### src/rtl/multicycle_control_fsm.sv
// Multicycle control sequencer for the 3-bit-opcode processor.
// Steps each instruction through FETCH / DECODE / EXEC / MEM / WB. It drives the
// shared instruction/data memory port with a req/ready handshake and a timeout.
//
// Opcode map: 000 lw, 001 sw, 010 add, 011 beq, 100 j, 101 slt, 110 illegal, 111 hlt.
//
// Ports:
//   clock, reset     rising-edge clock, asynchronous active-high reset
//   start            leave IDLE and begin fetching
//   opcode           IR opcode field, sampled in DECODE
//   zero             ALU zero flag, used in EXEC for beq
//   mem_ready        memory completes the current request this cycle
//   mem_req/mem_we/iord               memory port controls
//   ir_write/pc_write/pc_src          IR and PC load controls
//   alu_op/alu_src_a/alu_src_b        ALU controls
//   reg_write/reg_dst/wb_sel          register file write-back controls
//   halted/illegal_op/mem_timeout     status (the last two are sticky)
//   state            current state encoding
//   instr_count      retired-instruction counter (wraps)
module multicycle_control_fsm #(
  parameter int unsigned MEM_TIMEOUT = 16,
  parameter int unsigned CNT_W       = 16
) (
  input  logic             clock,
  input  logic             reset,
  input  logic             start,
  input  logic [2:0]       opcode,
  input  logic             zero,
  input  logic             mem_ready,
  output logic             mem_req,
  output logic             mem_we,
  output logic             iord,
  output logic             ir_write,
  output logic             pc_write,
  output logic [1:0]       pc_src,
  output logic [2:0]       alu_op,
  output logic             alu_src_a,
  output logic             alu_src_b,
  output logic             reg_write,
  output logic             reg_dst,
  output logic             wb_sel,
  output logic             halted,
  output logic             illegal_op,
  output logic             mem_timeout,
  output logic [2:0]       state,
  output logic [CNT_W-1:0] instr_count
);

  typedef enum logic [2:0] {
    StIdle   = 3'd0,
    StFetch  = 3'd1,
    StDecode = 3'd2,
    StExec   = 3'd3,
    StMem    = 3'd4,
    StWb     = 3'd5,
    StHalt   = 3'd7
  } state_e;

  localparam logic [2:0] OpLw  = 3'b000;
  localparam logic [2:0] OpSw  = 3'b001;
  localparam logic [2:0] OpAdd = 3'b010;
  localparam logic [2:0] OpBeq = 3'b011;
  localparam logic [2:0] OpJ   = 3'b100;
  localparam logic [2:0] OpSlt = 3'b101;
  localparam logic [2:0] OpIll = 3'b110;
  localparam logic [2:0] OpHlt = 3'b111;

  // The wait counter only has to reach MEM_TIMEOUT-1: the wait cycle seen at that
  // value is the one that trips the timeout.
  localparam int unsigned WAIT_W = (MEM_TIMEOUT < 2) ? 1 : $clog2(MEM_TIMEOUT);
  localparam logic [WAIT_W-1:0] WAIT_LAST =
      (MEM_TIMEOUT == 0) ? '0 : WAIT_W'(MEM_TIMEOUT - 1);

  state_e             state_q;
  logic [2:0]         op_q;
  logic [WAIT_W-1:0]  wait_q;
  logic [CNT_W-1:0]   instr_count_q;
  logic               illegal_q;
  logic               timeout_q;
  logic               op_is_mem;
  logic               timeout_hit;

  assign state       = state_q;
  assign instr_count = instr_count_q;
  assign illegal_op  = illegal_q;
  assign mem_timeout = timeout_q;

  assign op_is_mem   = (op_q == OpLw) || (op_q == OpSw);
  // mem_ready in the same cycle wins over the timeout.
  assign timeout_hit = (MEM_TIMEOUT != 0) && mem_req && !mem_ready && (wait_q == WAIT_LAST);

  always_comb begin
    mem_req   = 1'b0;
    mem_we    = 1'b0;
    iord      = 1'b0;
    ir_write  = 1'b0;
    pc_write  = 1'b0;
    pc_src    = 2'b00;
    alu_op    = 3'b000;
    alu_src_a = 1'b0;
    alu_src_b = 1'b0;
    reg_write = 1'b0;
    reg_dst   = 1'b0;
    wb_sel    = 1'b0;
    halted    = 1'b0;
    case (state_q)
      StFetch: begin
        mem_req  = 1'b1;
        ir_write = mem_ready;
        pc_write = mem_ready;
      end
      StDecode: begin
        // Jumps resolve here from the live opcode, before it is latched.
        if (opcode == OpJ) begin
          pc_write = 1'b1;
          pc_src   = 2'b10;
        end
      end
      StExec: begin
        alu_op    = op_is_mem ? 3'b000 : op_q;
        alu_src_a = 1'b1;
        alu_src_b = !op_is_mem;
        if (op_q == OpBeq && zero) begin
          pc_write = 1'b1;
          pc_src   = 2'b01;
        end
      end
      StMem: begin
        mem_req = 1'b1;
        iord    = 1'b1;
        mem_we  = (op_q == OpSw);
      end
      StWb: begin
        reg_write = 1'b1;
        reg_dst   = (op_q == OpLw);
        wb_sel    = (op_q == OpLw);
      end
      StHalt:  halted = 1'b1;
      default: ;
    endcase
  end

  always_ff @(posedge clock or posedge reset) begin
    if (reset) begin
      state_q       <= StIdle;
      op_q          <= 3'b000;
      wait_q        <= '0;
      instr_count_q <= '0;
      illegal_q     <= 1'b0;
      timeout_q     <= 1'b0;
    end else begin
      if (MEM_TIMEOUT != 0 && mem_req && !mem_ready) begin
        wait_q <= wait_q + 1'b1;
      end else begin
        wait_q <= '0;
      end

      case (state_q)
        StIdle: begin
          if (start) state_q <= StFetch;
        end
        StFetch: begin
          if (mem_ready) begin
            state_q <= StDecode;
          end else if (timeout_hit) begin
            state_q   <= StHalt;
            timeout_q <= 1'b1;
          end
        end
        StDecode: begin
          op_q <= opcode;
          case (opcode)
            OpJ: begin
              state_q       <= StFetch;
              instr_count_q <= instr_count_q + 1'b1;
            end
            OpHlt: state_q <= StHalt;
            OpIll: begin
              state_q   <= StHalt;
              illegal_q <= 1'b1;
            end
            default: state_q <= StExec;
          endcase
        end
        StExec: begin
          case (op_q)
            OpLw, OpSw:   state_q <= StMem;
            OpAdd, OpSlt: state_q <= StWb;
            default: begin
              // beq retires here whether or not the branch is taken.
              state_q       <= StFetch;
              instr_count_q <= instr_count_q + 1'b1;
            end
          endcase
        end
        StMem: begin
          if (mem_ready) begin
            if (op_q == OpSw) begin
              state_q       <= StFetch;
              instr_count_q <= instr_count_q + 1'b1;
            end else begin
              state_q <= StWb;
            end
          end else if (timeout_hit) begin
            state_q   <= StHalt;
            timeout_q <= 1'b1;
          end
        end
        StWb: begin
          state_q       <= StFetch;
          instr_count_q <= instr_count_q + 1'b1;
        end
        StHalt:  state_q <= StHalt;
        default: state_q <= StIdle;
      endcase
    end
  end

endmodule

### config.mk
export PLATFORM = asap7
export DESIGN_NAME = multicycle_control_fsm
export DESIGN_NICKNAME = d
export VERILOG_FILES = /design/src/rtl/multicycle_control_fsm.sv
export SDC_FILE = /design/constraint.sdc
export NUM_CORES = 1
export LEC_CHECK = 0
export ABC_CLOCK_PERIOD_IN_PS = 520
export BUFFER_PORTS_ARGS = -buffer_cell BUFx2_ASAP7_75t_R
export CAP_MARGIN = 20
export CORE_AREA = 1 1 8.7 8.9
export CORNER = BC
export DETAILED_ROUTE_END_ITERATION = 7
export DIE_AREA = 0 0 9.7 9.9
export GPL_ROUTABILITY_DRIVEN = 0
export PLACE_DENSITY = 0.64
export SLEW_MARGIN = 25
export SYNTH_ARGS = -nofsm -noshare
export SYNTH_HDL_FRONTEND = slang
export SYNTH_SLANG_ARGS = --single-unit
### constraint.sdc
# times in ps, capacitances in fF
create_clock -name clock -period 520 [get_ports clock]
set_input_delay 52 -clock clock [delete_from_list [all_inputs] [get_ports clock]]
set_output_delay 52 -clock clock [all_outputs]
set_load 2 [all_outputs]
Word level (Yosys, flattened, before mapping)
Index checks and enable logic that the tools add are counted.

Output and inout port bits: 37. Input bits: 8. Register bits: 28. Logic and storage cells: 76.

Eq/ne operators: 19. Bitwise operators: 1. Add/subtract/negate cells: 2. Reduce and logical (&&, ||, !) cells: 17. Multiplexer cells: 31.

Operators with widths (number): $mux W16 (4); $pmux W16 S4 (1); $eq A3 B3 Y1 const B (7); $mux W3 (7); $pmux W3 S7 (1); $add A16 B1 Y16 const B (1); $eq A3 B2 Y1 const B (4); $mux W1 (12); $pmux W3 S2 (2); $ne A2 B2 Y1 const B (5); $reduce_or A2 Y1 (4); $eq A3 B1 Y1 const B (2); $logic_not A3 Y1 (2); $reduce_and A5 Y1 (1); $add A4 B1 Y4 const B (1); $eq A4 B4 Y1 const B (1); $mux W4 (1); $pmux W2 S2 (1); $reduce_bool A4 Y1 (1); $reduce_or A4 Y1 (1); $logic_and A1 B1 Y1 (3); $pmux W1 S3 (1); $reduce_and A3 Y1 (1); $logic_not A1 Y1 (2); 4 further kinds (4).

Depth between registers and ports, before layout
Gate-level depths: netlist of the first run.

Depth after elaboration: 8. Mapped depth: 8. Mapped depth without buffers: 5.

Worst setup path after synthesis of the first run
No wires, ideal clock.

Path kind: register to output. Start point: reg state_q[0] (netlist: state[0]). End point: out pc_write. Cell stages (with the launch flop): 8. Data required time: 468.0 ps. Setup slack: 302.1 ps. Path buffers: 2. Arrival: 165.9 ps. Cells stage by stage: DFFASRHQNx1 BUFx6f INVx4 AND3x1 BUFx3 AND2x4 AND4x2 OR3x2.

Word-level cells in the longest chain between the ends: 2. Elaborated cells on any way between the ends: 4. Those cells by class: 3 x eq/ne; 1 x mux.

Ends and longest elaborated chain: start: declaration (line 74) `state_e state_q;`; start signal: assignment (line 145) `state_q <= StIdle;`; start signal: assignment (line 160) `if (start) state_q <= StFetch;`; start signal: assignment (line 164) `state_q <= StDecode;`; $eq A3 B2 Y1 or $eq A3 B1 Y1 (tied branches) (line 106) `case (state_q)`; $pmux W1 S3 (*) (line 106); end: declaration (line 34) `output logic pc_write,`.

Every way passes the cells marked *; elsewhere a longest branch is shown, timed or not.

Worst setup path after layout of the first run
Start point: reg state_q[1] (netlist: state[1]). End point: out pc_write.

Same word-level chain as after synthesis.

==> results of run 1 <==
power breakdown:
part	switching [mW]	internal, mW
clock	0.0243	0.0166
combinational	0.119	0.117
sequential	0.0470	0.123
cells in the final DEF, fill, tap and decap left out, drive strengths merged:
cell type / n
AND4: 13
BUF: 48
OR3: 7
OR5: 1
OR2: 2
NOR2: 3
INV: 33
OAI21: 1
OA21: 8
OR4: 7
AND3: 19
AND5: 1
XNOR2: 14
AND2: 8
XOR2: 2
AO221: 2
AOI211: 1
AO21: 7
DFFASRHQN: 28
NAND2: 7
TIEHI: 28
AOI221: 1
AOI21: 1
registers in the layout (all words and copies together), names as in the netlist:
name / cells
instr_count: 16
wait_q: 4
mem_timeout: 1
illegal_op: 1
op_q: 3
state: 3
routing by layer:
layer / vias to the layer above / track usage [%] / routed length (um)
M1: 670 / - / -
M2: 979 / 12.9 / 175
M3: 106 / 11.6 / 226
M4: 38 / 1.45 / 32
M5: 0 / 3.25 / 30
M6: 0 / 0 / 0
M7: - / 0 / 0
cell families after synthesis:
| logic type | Yosys count | synth area share (%) |
|---|---|---|
| compound gates | 21 | 9.48 |
| xor+xnor | 16 | 11.1 |
| buf+inv | 41 | 9.95 |
| flops | 28 | 43.1 |
| other cells | 1 | 0.178 |
| simple gates | 68 | 26.2 |
through the flow:
| step | std cells | power [mW] | setup WS [ps] | hold slack, ps |
|---|---|---|---|---|
| final | 298 | 0.447 | 220 | 27.0 |
| after global routing | 298 | 0.463 | 212 | 24.5 |
| after CTS | 298 | 0.449 | 220 | 26.1 |
| after detailed placement | 294 | 0.409 | 255 | 41.7 |
| after global placement | 294 | 0.408 | 261 | 41.3 |
| after floorplan | 202 | 0.365 | 302 | 40.0 |
area by class of cell:
type	instances	area, um2
Tie cell	28	1.22
Fill cell	327	27.8
Sequential cell	28	10.6
Inverter	33	1.55
Multi-Input combinational cell	105	11.5
Tap cell	56	1.63
Timing Repair Buffer	44	3.21
Clock buffer	4	0.394
worst max-delay path, cell delays in order (launching register included):
cell and delay [ps]:
DFFASRHQNx1_ASAP7_75t_R 76, INVx3_ASAP7_75t_R 16, AND3x1_ASAP7_75t_R 39, AND2x4_ASAP7_75t_R 22, AND4x2_ASAP7_75t_R 27, OR3x2_ASAP7_75t_R 13
BUFx2_ASAP7_75t_R 14
worst paths after layout:
kind                                startpoint             end  slack, ps  cells past startpoint
worst max-delay path                  state[1]        pc_write        220                      6
worst min-delay path                 opcode[1]         op_q[1]         27                      2
worst max register to register        state[1]  instr_count[5]        246                      5
worst min register to register  instr_count[8]  instr_count[8]         42                      1
max in group asynchronous                reset         op_q[1]        434                      2
min in group asynchronous                reset  instr_count[8]         49                      2
==> summary.txt, run 1 <==
Run status
  • Outcome: finished clean

Global routing
  • Global-route wire length before repair: 749 um
  • All-Layer GR Usage: 5.95%
  • Largest net degree at the start of global routing: 29
  • Vias in the first global route: 1657
  • Congestion Overflow GR: 0

Floorplan
  • Horizontal extent of the die: 9.70 um
  • I/O pin total: 45
  • Height of the die: 9.90 um
  • Num rows: 28
  • Total die area: 96.0 um2
  • Initial cell density of the core: 42.5%
  • Core footprint: 58.0 um2

Clocking
  • Cts hold-fix bufs: 0
  • Clock input transition at the sequential cells of the worst setup and hold paths: 34 ps
  • Buffer levels on the longest clock path: 2
  • Number of buffers added for setup after CTS: 0
  • Post-CTS resize count: 0
  • Cell at the root of the clock tree: BUFx2_ASAP7_75t_R
  • Clock tree from TritonCTS: done
  • Number of CTS-inserted buffers: 3
  • Number of sinks driven by the clock tree: 28
  • H-tree levels: 1
  • Latest clock arrival within the worst-skew pair: 38 ps

Synthesis
  • Share of synthesized registers carrying an async set or reset: 100%
  • Post-synthesis register bit count: 28
  • Syn avg cell area: 0.141 um2
  • Area contributors post-synth: DFFASRHQNx1_ASAP7_75t_R 43%, XNOR2x1_ASAP7_75t_R 7.8%, AND3x1_ASAP7_75t_R 6.4%
  • Yosys warning total: 1
  • Number of distinct library cell variants in the gate-level netlist after synthesis: 32
  • Combined area of all synthesized cells: 24.6 um2
  • Leading register cell type out of synthesis: DFFASRHQNx1_ASAP7_75t_R
  • Fraction of synthesized cell area taken by the top area cell type: 43.1%
  • Top cells by count, synth: 30 x INVx1_ASAP7_75t_R, 28 x DFFASRHQNx1_ASAP7_75t_R, 18 x AND3x1_ASAP7_75t_R
  • Area leader, netlist: DFFASRHQNx1_ASAP7_75t_R
  • Leading cell type by number of instances after synthesis: INVx1_ASAP7_75t_R
  • Cell count after synthesis: 175
  • Register area share after synthesis: 43.1%

STA
  • Total negative slack: 0 ps
  • Final critical path time including I/O delays and setup: 300 ps
  • Number of pins with negative max-slew slack in the final report: 0
  • RSZ-0062 raised after global routing: no
  • Worst max-slew margin expressed relative to the limit: 42.4%
  • Highest Clock Rate: 3340 MHz
  • Worst Max-Slew Pin Slew: 184 ps
  • Period utilization: 57.6%
  • Final hold violation count: 0
  • Layout Skew: 3.60 ps
  • Final setup violation count: 0

Routing
  • Routed wire length: 465 um
  • Drt initial violations: 37
  • Routed length per instance: 1.56 um
  • Number of nets with antenna violations after detailed routing: 0
  • Number of DRC violations after detailed routing: 0
  • Mean number of vias per cell: 6.02
  • Number of detailed-routing iterations run before antenna repair: 3
  • Total via count in the routed design: 1793

Final layout
  • Util after Layout: 52.0%
  • Fraction of final layout cells with drive strength greater than 1: 33.1%
  • Signed area change from the synthesized netlist to the final layout: 22.4%
  • Total inserted antenna cells: 0
  • Net count of the finished layout: 251
  • Final standard cell area without fillers: 30.1 um2

Worst setup path
  • WP data required: 468 ps
  • Setup crit end kind: output port
  • Worst Setup Path Type: reg2out
  • Data arrival time of the critical path: 248 ps
  • Category of the worst setup path launch point: register
  • Top fanout value on the critical path: 13

Placement
  • Detailed placer's ending HPWL: 362 um
  • Buffers added on ports: 44
  • Placed Area: 29.7 um2

Pwr
  • Static power due to leakage: 15.9 nW
  • Power density over the cells: 14800 nW/um2
  • Max VDD drop: 2.68 mV

Hold path
  • Hold crit path type: in2reg

Flow run
  • Max cap viols: 0
Note: power is estimated with default switching activity, not from simulation.
==> inputs of run 2 (changes only) <==
ABC_AREA = 1   (was default)
ABC_CLOCK_PERIOD_IN_PS = 260   (was 520)
CORE_AREA = 1 1 9.4 9.6   (was 1 1 8.7 8.9)
DIE_AREA = 0 0 10.4 10.6   (was 0 0 9.7 9.9)
PLACE_DENSITY = 0.65   (was 0.64)
clock period = 260 ps   (was 520 ps; I/O delays follow)
==> run 2 against run 1 <==
Combinational power is 100% higher; sequential share of layout area fell by 5.3 points; sequential power rose by 45%; setup slack got worse by 210 ps; non-clock buffer count rose by 7; sequential cell count is the same; global-route usage decreased by 0.19 points; core utilization down 1.3 points; register-to-register slack got worse by 220 ps; final cell count up 18%; clock skew increased by 0.47 ps; critical path type unchanged; largest cell class unchanged; largest power group unchanged.
==> summary.txt, run 2 <==
Placement
  • Detailed placer's ending HPWL: 406 um (was 362 um)
  • Buffers added on ports: 44 (unchanged)

Pwr
  • Power share of the clock group: 8.8% (was 9.2%)
  • Switching Power: 0.396 mW (was 0.191 mW)
  • Max VDD drop: 5.90 mV (was 2.68 mV)
  • Power density over the cells: 22300 nW/um2 (was 14800 nW/um2)
  • Internal Power: 0.395 mW (was 0.256 mW)
  • Share of power burned in combinational logic: 60.1% (was 52.9%)
  • Switching part of the total power: 50.1% (was 42.7%)
  • Reg power frac: 31.2% (was 38.0%)
  • Static power due to leakage: 18.3 nW (was 15.9 nW)

Clocking
  • Cell at the root of the clock tree: BUFx2_ASAP7_75t_R (unchanged)
  • H-tree levels: 1 (unchanged)
  • Number of sinks driven by the clock tree: 28 (unchanged)
  • Number of CTS-inserted buffers: 3 (unchanged)
  • Post-CTS resize count: 0 (unchanged)
  • Buffer levels on the longest clock path: 2 (unchanged)
  • Clock input transition at the sequential cells of the worst setup and hold paths: 36 ps (was 34 ps)
  • Clock tree from TritonCTS: done (unchanged)
  • Latest clock arrival within the worst-skew pair: 39 ps (was 38 ps)

Floorplan
  • Horizontal extent of the die: 10.4 um (was 9.70 um)
  • Num rows: 31 (was 28)
  • Core footprint: 70.1 um2 (was 58.0 um2)
  • I/O pin total: 45 (unchanged)
  • Total die area: 110 um2 (was 96.0 um2)
  • Initial cell density of the core: 41.7% (was 42.5%)
  • Height of the die: 10.6 um (was 9.90 um)

Routing
  • Total via count in the routed design: 1949 (was 1793)
  • Number of detailed-routing iterations run before antenna repair: 2 (was 3)
  • Drt initial violations: 18 (was 37)
  • Routed wire length: 501 um (was 465 um)
  • Number of DRC violations after detailed routing: 0 (unchanged)
  • Routed length per instance: 1.42 um (was 1.56 um)
  • Mean number of vias per cell: 5.54 (was 6.02)
  • Number of nets with antenna violations after detailed routing: 0 (unchanged)

STA
  • Final setup violation count: 0 (unchanged)
  • Number of pins with negative max-slew slack in the final report: 0 (unchanged)
  • Final critical path time including I/O delays and setup: 249 ps
  • Highest Clock Rate: 4010 MHz
  • Final hold violation count: 0 (unchanged)
  • RSZ-0062 raised after global routing: no (unchanged)
  • Layout Skew: 4.07 ps (was 3.60 ps)
  • Final worst hold slack: 9.77 ps (was 27.0 ps)
  • Period utilization: 95.9%
  • Worst max-slew margin expressed relative to the limit: 46.1% (was 42.4%)
  • Worst Max-Slew Pin Slew: 172 ps (was 184 ps)
  • Total negative slack: 0 ps (unchanged)

Run status
  • Outcome: finished clean (unchanged)

Worst setup path
  • Cell type with the highest occurrence count on the critical path: NOR2x1_ASAP7_75t_R
  • Crit path max-delay cell type: DFFASRHQNx1_ASAP7_75t_R (unchanged)
  • Setup crit end kind: output port (unchanged)
  • Count of cells along the worst register-to-register path: 6 (was 5)
  • Startpoint of the lowest-slack register-to-register path: state[2] (was state[1])
  • Register-to-register setup slack: 29 ps (was 246 ps)
  • Category of the worst setup path launch point: register (unchanged)
  • Data arrival time of the critical path: 223 ps (was 248 ps)
  • Max stage delay on crit path: 71 ps (was 76 ps)
  • Worst Setup Path Type: reg2out (unchanged)
  • Cell chain of the critical path: INVx6 -> NOR2x1 -> NAND2x1 -> NOR2x1 -> OR2x2 -> AND2x2 -> BUFx2 (was INVx3 -> AND3x1 -> AND2x4 -> AND4x2 -> OR3x2 -> BUFx2)
  • Capture point of the worst reg-to-reg path: instr_count[12] (was instr_count[5])
  • Top fanout value on the critical path: 5 (was 13)
  • WP data required: 234 ps (was 468 ps)

Hold path
  • Hold crit path type: in2reg (unchanged)
  • Number of cells on the worst hold path: 4 (was 2)
  • Endpoint, Worst Hold: state[0] (was op_q[1])
  • Hold_sp: start (was opcode[1])

Final layout
  • Leading cell types in the layout, fill and taps excluded: 51 x BUFx2_ASAP7_75t_R, 36 x INVx1_ASAP7_75t_R, 28 x DFFASRHQNx1_ASAP7_75t_R, 28 x TIEHIx1_ASAP7_75t_R, 27 x OAI21x1_ASAP7_75t_R (was 47 x BUFx2_ASAP7_75t_R, 30 x INVx1_ASAP7_75t_R, 28 x DFFASRHQNx1_ASAP7_75t_R, 28 x TIEHIx1_ASAP7_75t_R, 18 x AND3x1_ASAP7_75t_R)
  • Total inserted antenna cells: 0 (unchanged)
  • Number of flip-flops in the largest register: 16 (unchanged)
  • Signed area change from the synthesized netlist to the final layout: 21.3% (was 22.4%)
  • Net count of the finished layout: 299 (was 251)
  • Most common cell after layout, fill and taps aside: BUFx2_ASAP7_75t_R (unchanged)
  • Fraction of final layout cells with drive strength greater than 1: 32.1% (was 33.1%)

Global routing
  • Global-route wire length before repair: 831 um (was 749 um)
  • GR Util M3: 10.7% (was 11.6%)
  • Vias in the first global route: 1829 (was 1657)
  • Global routing usage on M4: 2.87% (was 1.45%)
  • Congestion Overflow GR: 0 (unchanged)
  • All-Layer GR Usage: 5.76% (was 5.95%)
  • Layer with the highest usage: M2 (unchanged)
  • Largest net degree at the start of global routing: 29 (unchanged)
  • GRT M2 Usage: 13.4% (was 12.9%)

Synthesis
  • Post-synthesis register bit count: 28 (unchanged)
  • Leading register cell type out of synthesis: DFFASRHQNx1_ASAP7_75t_R (unchanged)
  • Area leader, netlist: DFFASRHQNx1_ASAP7_75t_R (unchanged)
  • Area contributors post-synth: DFFASRHQNx1_ASAP7_75t_R 36%, OAI21x1_ASAP7_75t_R 11%, XOR2x2_ASAP7_75t_R 7.7% (was DFFASRHQNx1_ASAP7_75t_R 43%, XNOR2x1_ASAP7_75t_R 7.8%, AND3x1_ASAP7_75t_R 6.4%)
  • Combined area of all synthesized cells: 29.2 um2 (was 24.6 um2)
  • Syn avg cell area: 0.136 um2 (was 0.141 um2)
  • Leading cell type by number of instances after synthesis: INVx1_ASAP7_75t_R (unchanged)
  • Number of distinct library cell variants in the gate-level netlist after synthesis: 30 (was 32)
  • Yosys warning total: 1 (unchanged)
  • Top cells by count, synth: 36 x INVx1_ASAP7_75t_R, 28 x DFFASRHQNx1_ASAP7_75t_R, 27 x OAI21x1_ASAP7_75t_R (was 30 x INVx1_ASAP7_75t_R, 28 x DFFASRHQNx1_ASAP7_75t_R, 18 x AND3x1_ASAP7_75t_R)
  • Cell count after synthesis: 215 (was 175)
  • Register area share after synthesis: 36.3% (was 43.1%)
  • Share of synthesized registers carrying an async set or reset: 100% (unchanged)
  • Fraction of synthesized cell area taken by the top area cell type: 36.3% (was 43.1%)

Flow run
  • Max cap viols: 0 (unchanged)
-- run 2: changes by cell type after synthesis, moves of 6 or more --
cell and change:
AND4x1_ASAP7_75t_R -7, NOR2x1_ASAP7_75t_R +19, XNOR2x1_ASAP7_75t_R -11, OR4x1_ASAP7_75t_R -7, OAI21x1_ASAP7_75t_R +26, INVx1_ASAP7_75t_R +6
XOR2x2_ASAP7_75t_R +12, NAND2x2_ASAP7_75t_R +7, NAND2x1_ASAP7_75t_R +11
-- run 2: critical path: cells and delay by family (launching register included) --
kind	cells	cell delay, ps
buffers and inverters	2	28
and+or+nand+nor	5	83
DFF	1	71
-- run 2: worst max-delay path by stage --
stage	from	end	cells past startpoint
floorplan	state[2]	instr_count[4]	9
global placement	state[2]	instr_count[1]	7
detailed placement	state[2]	instr_count[3]	7
CTS	state[2]	alu_op[0]	7
global route	state[2]	alu_op[0]	7
finish	state[2]	alu_op[0]	7
-- run 2: final cells by class --
cell class / count / area, um2
fill: 404 / 34.6
multi-input combinational: 139 / 15.8
sequential: 28 / 10.6
timing repair buffer: 51 / 3.82
inverter: 40 / 1.92
tap: 62 / 1.81
tie: 28 / 1.22
clock buffer: 3 / 0.219
clock inverter: 1 / 0.0729
-- run 2: logic make-up (layout without fill, tap and decap cells) --
logic type | count (synthesis) | after routing | share of synthesized area (%)
AND/OR/NAND/NOR | 84 | 84 | 30.6
AO/OA/AOI/OAI | 41 | 41 | 15.7
other | 1 | 28 | 0.150
XOR/XNOR | 14 | 14 | 7.68
flip-flops | 28 | 28 | 36.3
buffers and inverters | 47 | 95 | 9.53
-- run 2: what timing repair did --
action / in CTS / in global routing
setup buffers: 0 / 0
hold buffers: 4 / 0
endpoints found under the hold margin: 4 / 0
-- run 2: layer usage --
layer | share of wire, % | routed length, um
M7 | 0 | 0
M6 | 0 | 0
M5 | 2.0 | 10
M4 | 10 | 51
M3 | 45 | 224
M2 | 43 | 215
-- run 2: power groups by stage --
stage	clock network, mW	logic [mW]	registers, mW
floorplan	0	0.415	0.238
global placement	0	0.475	0.251
detailed placement	0	0.476	0.251
CTS	0.0708	0.478	0.247
global route	0.0755	0.496	0.251
finish	0.0694	0.475	0.246
-- run 2: through the flow --
stage          utilization (%)  cell area (um2)  cells  total power [mW]  worst slack (ps)
2_1_floorplan                -             30.4    242             0.654              37.1
3_3_place_gp              49.8             34.9    344             0.727              39.3
3_5_place_dp              49.8             34.9    344             0.727              34.7
4_1_cts                   50.6             35.5    352             0.796              10.1
5_1_grt                   50.6             35.5    352             0.823              2.94
6_report                  50.6             35.5    352             0.791              10.5
